<file path="src/rtl/cap_rank_sequencer.sv">
// Capacitor-voltage rank sorter for one MMC arm.
// Loads N float32 cell voltages, resolves every pair sequentially (one per
// cycle) into per-cell ranks (0 = largest magnitude), then turns the ranks
// into an insertion mask according to arm current direction.
module cap_rank_sequencer #(
  parameter int N     = 8,
  parameter int IDX_W = 3,
  parameter int W     = 32
) (
  input  logic                 clk,
  input  logic                 rst_n,
  input  logic                 v_valid,
  output logic                 v_ready,
  input  logic [W-1:0]         v_data,
  input  logic [IDX_W:0]       n_on,
  input  logic                 arm_dir,
  output logic [N-1:0]         gate_mask,
  output logic [N*IDX_W-1:0]   rank_flat,
  output logic                 done,
  output logic                 busy
);

  typedef enum logic [1:0] {IDLE, LOAD, COMPARE, MASK} state_t;

  localparam logic [IDX_W-1:0] LAST_CELL = IDX_W'(N - 1);
  localparam logic [IDX_W-1:0] LAST_I    = IDX_W'(N - 2);
  localparam logic [IDX_W:0]   N_W       = (IDX_W + 1)'(N);

  state_t                       state;
  // Only magnitudes are kept; the sign never takes part in the ordering.
  logic [N-1:0][W-2:0]          v_mag;
  logic [N-1:0][IDX_W-1:0]      rank_acc;
  logic [IDX_W-1:0]             load_cnt;
  logic [IDX_W-1:0]             pi, pj;
  logic [IDX_W:0]               n_on_q;
  logic                         dir_q;
  logic                         accept;
  logic                         c_ij;
  logic [IDX_W:0]               n_eff;
  logic [IDX_W:0]               hi_thr;
  logic [N-1:0]                 mask_nxt;
  logic                         unused_sign;

  assign unused_sign = v_data[W-1];
  assign v_ready     = (state == IDLE) || (state == LOAD);
  assign busy        = (state == COMPARE) || (state == MASK);
  assign accept      = v_valid && v_ready;

  // Exponent-then-mantissa unsigned compare equals one raw magnitude compare.
  // Ties give c_ij=0, so the lower index is treated as the larger cell.
  assign c_ij = v_mag[pi] < v_mag[pj];

  // Insertion mask from final ranks; n_on beyond N saturates to all cells.
  always_comb begin
    n_eff    = (n_on_q > N_W) ? N_W : n_on_q;
    hi_thr   = N_W - n_eff;
    mask_nxt = '0;
    for (int k = 0; k < N; k++) begin
      if (dir_q) mask_nxt[k] = ({1'b0, rank_acc[k]} >= hi_thr);
      else       mask_nxt[k] = ({1'b0, rank_acc[k]} <  n_eff);
    end
  end

  // Sequencer FSM: load, pairwise compare/accumulate, then publish results.
  always_ff @(posedge clk or negedge rst_n) begin
    if (!rst_n) begin
      state     <= IDLE;
      v_mag     <= '0;
      rank_acc  <= '0;
      load_cnt  <= '0;
      pi        <= '0;
      pj        <= '0;
      n_on_q    <= '0;
      dir_q     <= 1'b0;
      gate_mask <= '0;
      rank_flat <= '0;
      done      <= 1'b0;
    end else begin
      done <= 1'b0;
      case (state)
        IDLE: begin
          if (accept) begin
            v_mag[0] <= v_data[W-2:0];
            load_cnt <= IDX_W'(1);
            state    <= LOAD;
          end
        end
        LOAD: begin
          if (accept) begin
            v_mag[load_cnt] <= v_data[W-2:0];
            if (load_cnt == LAST_CELL) begin
              state    <= COMPARE;
              n_on_q   <= n_on;
              dir_q    <= arm_dir;
              rank_acc <= '0;
              pi       <= '0;
              pj       <= IDX_W'(1);
              load_cnt <= '0;
            end else begin
              load_cnt <= load_cnt + IDX_W'(1);
            end
          end
        end
        COMPARE: begin
          for (int k = 0; k < N; k++) begin
            if (pi == IDX_W'(k))
              rank_acc[k] <= rank_acc[k] + IDX_W'(c_ij);
            else if (pj == IDX_W'(k))
              rank_acc[k] <= rank_acc[k] + IDX_W'(!c_ij);
          end
          if (pj == LAST_CELL) begin
            if (pi == LAST_I) begin
              state <= MASK;
            end else begin
              pi <= pi + IDX_W'(1);
              pj <= pi + IDX_W'(2);
            end
          end else begin
            pj <= pj + IDX_W'(1);
          end
        end
        MASK: begin
          gate_mask <= mask_nxt;
          rank_flat <= rank_acc;
          done      <= 1'b1;
          state     <= IDLE;
        end
        default: state <= IDLE;
      endcase
    end
  end

endmodule
</file>
<file path="config.mk">
export PLATFORM = ihp-sg13g2
export DESIGN_NAME = cap_rank_sequencer
export DESIGN_NICKNAME = d
export VERILOG_FILES = /design/src/rtl/cap_rank_sequencer.sv
export SDC_FILE = /design/constraint.sdc
export NUM_CORES = 1
export LEC_CHECK = 0
export ABC_CLOCK_PERIOD_IN_PS = 2400
export BUFFER_PORTS_ARGS = -buffer_cell sg13g2_buf_2
export CORE_UTILIZATION = 47
export CTS_CLUSTER_DIAMETER = 50
export CTS_CLUSTER_SIZE = 6
export DETAILED_ROUTE_END_ITERATION = 7
export PLACE_DENSITY = 0.7
export SYNTH_ARGS = -nofsm -noshare
export SYNTH_HDL_FRONTEND = slang
export SYNTH_SLANG_ARGS = --single-unit
</file>
<file path="constraint.sdc">
create_clock -name clk -period 2.4 [get_ports clk]
set_clock_uncertainty 0.2 [all_clocks]
set_input_delay 0.36 -clock clk [delete_from_list [all_inputs] [get_ports clk]]
set_output_delay 0.36 -clock clk [all_outputs]
set_load 0.02 [all_outputs]
</file>
# Word level (Yosys, flattened, before mapping)
# Cells that the tools add are included.
[classes] reduce_logical=24 order_cmp=22 addsub=21 eq_ne=33 mux=59
[ops] operator="bitwise mux 248 bit" count=1
[ops] operator="binary-select mux 31 bit (select 3 bit)" count=2
[ops] operator="two-way mux 31 bit" count=5
[ops] operator="demux 31 bit (select 3 bit)" count=1
[ops] operator="two-way mux 3 bit" count=27
[ops] operator="case mux 31 bit (2 select lines)" count=1
[ops] operator="adder 3 x 1 -> 3 bit" count=16
[ops] operator="two-way mux 24 bit" count=2
[ops] operator="case mux 24 bit (2 select lines)" count=1
[ops] operator="AND reduction 4 bit" count=9
[ops] operator=">= comparator 3 x 4 -> 1 bit" count=8
[ops] operator="< comparator 3 x 4 -> 1 bit" count=8
[ops] operator="< comparator 31 bit" count=1
[ops] operator="== test 3 bit, second input constant" count=9
[ops] operator="!= test 3 x 1 -> 1 bit, second input constant" count=8
[ops] operator="case mux 3 bit (2 select lines)" count=3
[ops] operator="== test 3 x 2 -> 1 bit, second input constant" count=4
[ops] operator="< comparator 3 x 4 -> 1 bit, second input constant" count=3
[ops] operator="two-way mux 2 bit" count=5
[ops] operator="AND reduction 5 bit" count=2
[ops] operator="adder 3 x 1 -> 3 bit, second input constant" count=3
[ops] operator="two-way mux 1 bit" count=9
[ops] operator="case mux 2 bit (4 select lines)" count=1
[ops] operator="== test 3 x 1 -> 1 bit, second input constant" count=2
[ops] operator="other kinds (18)" count=28
[totals] out_inout_bits=35 wordCells=184 inputBits=40 register_bits=321

# Logic depth before layout (Yosys ltp)
# Gate-level depths: netlist (run 1).
[logic_depth] word_depth=8 depth_mapped=19 depth_no_buf=12

# Worst setup path before layout (run 1)
# No wires, ideal clock.
[synth_timing] path_type="flip-flop to flip-flop" start="register pj[1]" end="register rank_acc[22] (netlist name)" setup_ns=0.122 path_stages_with_launch=17 t_arrival_ns=2.109 path_buffers=4 slack_ns=-0.030 synth_period_minus_slack_ns=2.430 t_required_ns=2.078 cell_sequence="dfrbpq_1 > buf_16 > buf_16 > mux2_1 > mux4_1 > nor2b_1 > or3_1 > and3_1 > a221oi_1 > or4_1 > nand3_1 > a221oi_1 > buf_4 > mux2_1 > buf_1 > nor3_1 > mux2_1"
[synth_via] elab_chain_cells=8 word_cells_on_any_way=12 cone_classes="2 x add/sub; 1 x order compare; 2 x eq/ne; 5 x mux; 2 x reduce/logical"
[synth_rtl] element="start: declaration" line_no="34" source="logic [IDX_W-1:0] pi, pj;"
[synth_rtl] element="start signal: assignment" line_no="116" source="pj <= pi + IDX_W'(2);"
[synth_rtl] element="start signal: assignment" line_no="119" source="pj <= pj + IDX_W'(1);"
[synth_rtl] element="binary-select mux 31 bit (select 3 bit)" line_no="51" source="assign c_ij = v_mag[pi] < v_mag[pj];"
[synth_rtl] element="two-way mux 31 bit (implied by the code)" line_no="51"
[synth_rtl] element="< comparator 31 bit" line_no="51"
[synth_rtl] element="logical NOT 1 bit" line_no="109" source="rank_acc[k] <= rank_acc[k] + IDX_W'(!c_ij);"
[synth_rtl] element="adder 3 x 1 -> 3 bit" line_no="109"
[synth_rtl] element="two-way mux 3 bit" line_no="108" source="else if (pj == IDX_W'(k))"
[synth_rtl] element="two-way mux 3 bit" line_no="106" source="if (pi == IDX_W'(k))"
[synth_rtl] element="case mux 24 bit (2 select lines)" line_no="80" source="case (state)"
[synth_rtl] element="end signal: indexed assignment" line_no="107" source="rank_acc[k] <= rank_acc[k] + IDX_W'(c_ij);"
[synth_rtl] element="end signal: indexed assignment" line_no="109"
[synth_rtl] element="end: declaration" line_no="32" source="logic [N-1:0][IDX_W-1:0] rank_acc;"
# Several ways; a longest one is shown, not always the timed one. The select of a mux whose other input is x is not followed.
# A chain may end at the register's enable or synchronous reset.

# Final worst setup path (run 1)
[layout_timing] start="register pj[1]" end="register rank_acc[15] (netlist name)"
# The elaborated chain is that of the path after synthesis.

==> results of run 1 <==
[worst max-delay path: stages (launching register included)]
cell and delay, ns:
dfrbpq_2 0.20, buf_8 0.10, buf_16 0.08, buf_16 0.08, inv_16 0.03, buf_16 0.06, nand3_1 0.08, o21ai_1 0.08
a221oi_1 0.18, buf_2 0.13, buf_1 0.08, nand3_1 0.06, o21ai_1 0.07, o21ai_1 0.13, nand3_1 0.14, a221oi_1 0.25
buf_4 0.20, buf_1 0.08, xor2_1 0.17, buf_8 0.13, nand2b_1 0.08, a21oi_2 0.06
[per-layer routing]
layer	global-route usage [%]	vias to the layer above	wire, µm
Metal1	-	7549	-
Metal2	25.8	7318	38600
Metal3	16.6	603	33700
Metal4	0.648	8	4390
Metal5	0	-	65
[per-stage QoR]
stage / cell area (µm²) / TNS, ns / util, % / setup slack (ns)
floorplan: 34600 / 0 / - / 0.00572
global placement: 36900 / -10.62 / 50.7 / -0.508
detailed placement: 36900 / -11.93 / 50.7 / -0.559
CTS: 41600 / -7.38 / 57.3 / -0.357
global route: 42100 / -10.55 / 57.9 / -0.496
finish: 42100 / -8.46 / 57.9 / -0.401
[sequential cells by signal, summed over array words and instances, names as in the netlist]
register and cells:
v_mag 248, rank_acc 24, rank_flat 24, gate_mask 8, n_on_q 4, load_cnt 3
pi 3, pj 3, state 2, dir_q 1, done 1
[what timing repair did]
action,CTS,global route
pin swaps,46,46
hold buffers,25,0
gates resized for setup,51,47
endpoints found under the hold margin,106,0
setup buffers,23,11
setup endpoints to repair,24,24
[worst max-delay path by stage]
stage | end | slack [ns] | start | cells after the start
2_1_floorplan | rank_acc[22] | 0.006 | pi[0] | 16
3_3_place_gp | rank_acc[17] | -0.51 | pj[1] | 18
3_5_place_dp | rank_acc[14] | -0.56 | pj[1] | 17
4_1_cts | rank_acc[15] | -0.36 | pj[1] | 18
5_1_grt | rank_acc[13] | -0.50 | pj[2] | 20
6_report | rank_acc[15] | -0.40 | pj[1] | 21
[area by class of cell]
type / instances / area, µm² / area share, %
clock buffer: 86 / 3770 / 8.96
clock inverter: 17 / 116 / 0.276
inverter: 44 / 279 / 0.664
multi-input combinational: 1197 / 16100 / 38.2
sequential: 321 / 15700 / 37.4
timing repair buffer: 586 / 6090 / 14.5
[power groups by stage]
stage	sequential (W)	clock [W]	combinational, W
after global placement	0.0121	0	0.0115
after global routing	0.0124	0.00733	0.0137
final	0.0121	0.00707	0.0128
after detailed placement	0.0121	0	0.0117
after CTS	0.0121	0.00709	0.0122
after floorplan	0.0116	0	0.00866
[cells in the final DEF (no fill, tap or decap), types with 46 or more instances in the layout]
cell type  instances
buf_1            340
mux2_1           337
dfrbpq_1         317
o21ai_1          151
buf_2            139
nand2_1          108
buf_16            93
nor2_1            89
nand2b_1          74
mux4_1            60
nand3_1           60
inv_1             49
buf_8             46
[kinds of logic (layout without fill, tap and decap cells)]
logic type      after synthesis  after routing  synth area share, %
compound gates              275            275                 8.03
xor+xnor                     11             11                0.462
buf+inv                     244            733                 8.43
flops                       321            321                 45.5
mux                         401            401                 24.5
simple gates                510            510                 13.0
==> reports/metrics.csv, run 1 <==
stage,metric,value,unit
status,outcome,"complete, but fails checks",
status,violations,"fanout limit, setup timing",
power_and_ir_drop,p_comb_share,39.9,%
floorplanning,die_y,306,µm
timing,max_freq,357,MHz
synth,syn_inst,1762,
power_and_ir_drop,swShare,28.6,%
synth,synth.top_cells.by_area,"dfrbpq_1, mux2_1, mux4_1, o21ai_1, buf_1",
critical_path,required,2.47,ns
clock_network,cts_num_sinks,321,
synth,synth_flop_cell,dfrbpq_1,
synth,synth_nets,1802,
timing,drv_fanout,1,
grt,grt_pass1_vias,15700,
synth,yosys.area.top_type,dfrbpq_1,
power_and_ir_drop,power,0.0320,W
route,drc_errors,0,
clock_network,clk_latency,0.39,ns
critical_path,startpoint_type,register,
power_and_ir_drop,intPower,0.0228,W
min_path,min-delay-start,v_data[4],
floorplanning,design.die.area,93700,µm²
grt,antenna_found_initial,0,
floorplanning,start_util,47.6,%
synth,synthTopCellsByCount,"mux2_1, dfrbpq_1, o21ai_1",
synth,yosysWarnings,1,
clock_network,cts_tree,built,
critical_path,ff2ff_path_depth,21,
layout,antenna_cells,0,
layout,drive_above_1_share,16.5,%
power_and_ir_drop,powerDensity,760,nW/µm²
timing,setup_viol,24,
min_path,hold_class,input pin to register,
floorplanning,die_w,306,µm
layout,fin_cells,2251,
clock_network,clk_pin_slew,0.02,ns
route,wirelength,76800,µm
floorplanning,tapCellCount,0,
layout,nets,2268,
route,vias,15500,
synth,yosysSeqAreaShare,45.5,%
synth,synth.top_cell.area_share,45.5,%
placed_design,portBuffers,73,
grt,grt_overflow_total,0,
clock_network,numCtsBuffers,78,
critical_path,worst-path-max-fanout,8,
layout,fill_cells,3593,
synth,syn_area,34600,µm²
power_and_ir_drop,clock_power_share,22.1,%
power_and_ir_drop,seqPwrFrac,38.0,%
clock_network,cts-root-buf,buf_8,
min_path,worstHoldPathCells,2,
timing,rsz0062_at_grt,yes,
power_and_ir_drop,ir_worst_vdd,16900,µV
critical_path,regToRegSetupSlack,-0.40,ns
grt,grt_pass1_wl,116000,µm
timing,hold_ws,0.0322,ns
grt,grt_start_max_net_pins,17,
floorplanning,rows,71,
floorplanning,ios,75,
timing,fin_ws,-0.401,ns
grt,globalRouteTotalUtil,10.5,%
critical_path,rr_endpoint,rank_acc[15],
flow_run,cap_violations,0,
route,postRouteAntennaNets,0,
timing,post-route-min-period,2.80,ns
min_path,hold_end,v_mag[35],
clock_network,h-tree-depth,4,
placed_design,gp_congestion,0.518,
power_and_ir_drop,p_leak,2290,nW
route,wl_per_cell,34.1,µm
placed_design,dpl.hpwl,57300,µm
timing,max_slew_margin,76.6,%
power_and_ir_drop,power_switching,0.00916,W
route,drt_iter0_drc,1019,
route,firstDrtPassIters,5,
critical_path,endpoint_kind,register,
synth,syn_area_per_cell,19.6,µm²
critical_path,cp.arrival,2.87,ns
placed_design,dpl.cell_count,2090,
layout,areaGrowthSynthToFinish,21.7,%
route,via_per_inst,6.88,
timing,finalCritPeriodShare,117,%
clock_network,clock_path_buffers,3,
timing,worst_pin_slew,0.587,ns
timing,finalHoldViolations,0,
synth,yosysMostFrequentCell,mux2_1,
critical_path,critPathKind,register to register,
synth,ys_ff_latch,321,
synth,synthDistinctLibCells,40,
critical_path,rr_startpoint,pj[1],
floorplanning,core-area,72700,µm²
timing,report.final.slew_viol_count,0,
(Power assumes the default switching activity.)
==> run 2, diff against run 1 <==
==> constraint.sdc (replaced) <==
create_clock -name clk -period 2.4 [get_ports clk]
set_clock_uncertainty 0.2 [all_clocks]
set_input_delay 0.48 -clock clk [delete_from_list [all_inputs] [get_ports clk]]
set_output_delay 0.48 -clock clk [all_outputs]
set_load 0.02 [all_outputs]
==> run 2 against run 1 <==
Largest cell class unchanged. Routed wire length is 0.87% lower. Fmax is 2.1% higher. Non-clock buffer count is 14 lower. Register-to-register slack better by 0.06 ns. Combinational power is 3% lower. Via count is 0.46% lower. The run still ends with fanout limit, setup timing unresolved. Critical endpoint is now rank_acc[13].
==> reports/metrics.csv, run 2 (synthesis gave the netlist of run 1 again) <==
stage,metric,value,unit,change
route,wirelength,76100,µm,-0.87%
floorplanning,core-area,72700,µm²,unchanged
grt,metal2_usage,25.6,%,-0.21 points
critical_path,max_stage_delay,0.26,ns,about the same
route,vias,15400,,-0.46%
floorplanning,design.die.area,93700,µm²,unchanged
clock_network,clk_latency,0.40,ns,about the same
layout,reg_top3,"v_mag (248), rank_acc (24), rank_flat (24)",,
timing,max_slew_margin,83.6,%,+7.0 points
layout,largest_register_ffs,248,,unchanged
critical_path,crit_start,pi[0],,
placed_design,portBuffers,73,,unchanged
route,drt_iter0_drc,1077,,+5.7%
floorplanning,ios,75,,unchanged
status,outcome,"complete, but fails checks",,
route,firstDrtPassIters,5,,unchanged
grt,grt_overflow_total,0,,unchanged
status,violations,"fanout limit, setup timing",,
floorplanning,tapCellCount,0,,unchanged
timing,tns,-7.56,ns,+0.897 ns
power_and_ir_drop,power,0.0315,W,-1.4%
layout,final_common_cell,buf_1,,
timing,post-route-min-period,2.74,ns,-0.0589 ns
grt,globalRoutemetal4Util,0.775,%,+0.13 points
clock_network,cts_hold_buf,0,,-100%
clock_network,cts_tree,built,,
floorplanning,die_y,306,µm,unchanged
placed_design,gp_congestion,0.522,,+0.85%
grt,antenna_found_initial,0,,unchanged
layout,drive_above_1_share,16.5,%,about the same
timing,hold_ws,0.0558,ns,+0.0235 ns
timing,max_freq,365,MHz,+2.1%
timing,drv_fanout,1,,unchanged
critical_path,path_cells,buf_8 > buf_8 > nor2b_2 > nand2_1 > o21ai_1 > a221oi_1 > a22oi_1 > nand4_1 > nor3_2 > nand3_1 > a221oi_1 > buf_4 > buf_8 > xor2_1 > nand3b_1 > nand3b_1,,
floorplanning,start_util,47.6,%,unchanged
critical_path,regToRegSetupSlack,-0.34,ns,+0.06 ns
grt,grt_start_max_net_pins,17,,unchanged
floorplanning,die_w,306,µm,unchanged
grt,busiest_layer,Metal2,,
critical_path,critical_path.top_delay_family,simple AND/OR/NAND/NOR gates,,
critical_path,crit_top_cell,buf_8,,
critical_path,path_buf_inv,4,,-6
timing,rsz0062_at_grt,yes,,
timing,finalCritPeriodShare,114,%,-2.5 points
timing,setup_viol,24,,unchanged
clock_network,clock_path_buffers,3,,unchanged
clock_network,h-tree-depth,4,,unchanged
timing,worst_pin_slew,0.411,ns,-0.176 ns
layout,antenna_cells,0,,unchanged
clock_network,numCtsBuffers,80,,+2.6%
layout,top_register,v_mag,,
grt,grt_pass1_vias,15400,,-2.0%
critical_path,cp.arrival,2.81,ns,-0.06 ns
clock_network,cts-root-buf,buf_8,,
placed_design,placed_area,36900,µm²,about the same
critical_path,slowest_stage,dfrbpq_2,,
timing,report.final.slew_viol_count,0,,unchanged
clock_network,clk_pin_slew,0.02,ns,about the same
route,wl_per_cell,34.0,µm,-0.29%
grt,use_metal3,16.6,%,about the same
layout,layout_common_cells,"buf_1, mux2_1, dfrbpq_1",,
critical_path,ff2ff_path_depth,16,,-24%
floorplanning,rows,71,,unchanged
power_and_ir_drop,powerDensity,760,nW/µm²,about the same
timing,finalHoldViolations,0,,unchanged
route,drc_errors,0,,unchanged
power_and_ir_drop,ir_worst_vdd,16000,µV,-5.3%
flow_run,cap_violations,0,,unchanged
critical_path,startpoint_type,register,,
layout,postLayoutCellArea,41400,µm²,-1.5%
critical_path,rr_startpoint,pi[0],,
power_and_ir_drop,p_leak,2310,nW,+0.99%
placed_design,dpl.hpwl,56500,µm,-1.4%
placed_design,place_ws,-0.500,ns,+0.0584 ns
critical_path,cp.depth,16,,-24%
critical_path,endpoint_kind,register,,
route,via_per_inst,6.88,,+0.12%
grt,globalRouteTotalUtil,10.5,%,-0.018 points
min_path,hold_class,input pin to register,,
critical_path,crit_end,rank_acc[13],,
grt,grt_pass1_wl,115000,µm,-0.81%
layout,nets,2256,,-0.53%
timing,fin_ws,-0.342,ns,+0.0589 ns
critical_path,required,2.47,ns,about the same
critical_path,critPathKind,register to register,,
critical_path,worst-path-max-fanout,7,,-1
critical_path,rr_endpoint,rank_acc[13],,
route,postRouteAntennaNets,0,,unchanged
layout,areaGrowthSynthToFinish,19.9,%,
clock_network,cts_num_sinks,321,,unchanged
[run 2: layout make-up]
| class | count | area [µm²] |
|---|---|---|
| Multi-Input combinational cell | 1197 | 16000 |
| Clock buffer | 82 | 3680 |
| Clock inverter | 22 | 171 |
| Inverter | 44 | 267 |
| Sequential cell | 321 | 15700 |
| Fill cell | 3638 | 31200 |
| Timing Repair Buffer | 572 | 5590 |
[run 2: worst register-to-register path: cells and delay by family (launching register included)]
| family | cells | stage delay (ns) |
|---|---|---|
| xor gates and xnor gates | 1 | 0.21 |
| buffers and inverters | 4 | 0.46 |
| and+or+nand+nor | 7 | 1.00 |
| DFF | 1 | 0.26 |
| AOI/OAI and AO/OA | 4 | 0.50 |
[run 2: how the worst min path moves through the flow]
stage	startpoint	endpoint	slack (ns)	depth (start not counted)
after CTS	n_on[1]	n_on_q[1]	0.005	3
after global placement	rank_flat[22]	rank_flat[22]	0.07	2
after detailed placement	rank_flat[22]	rank_flat[22]	0.08	2
after floorplan	v_mag[65]	v_mag[65]	0.09	2
final	n_on[1]	n_on_q[1]	0.06	3
after global routing	n_on[1]	n_on_q[1]	0.003	3
[run 2: what timing repair did]
item	4_1_cts	5_1_grt
setup endpoints to repair	24	24
pin swaps	31	25
setup buffers	20	10
gates resized for setup	58	26
[run 2: power by group]
group | internal (W) | switching (W)
combinational | 0.00680 | 0.00562
sequential | 0.0107 | 0.00138
clock | 0.00494 | 0.00203
[run 2: layer usage]
layer	routed length, µm	up-vias
Metal3	33500	581
Metal5	96	-
Metal2	38500	7295
Metal1	-	7517
Metal4	4030	14
[run 2: stage by stage]
step | utilization, % | cells
after floorplan | - | 1762
after global placement | 50.8 | 2104
after detailed placement | 50.8 | 2104
after CTS | 56.7 | 2228
after global routing | 57.0 | 2238
final | 57.0 | 2238
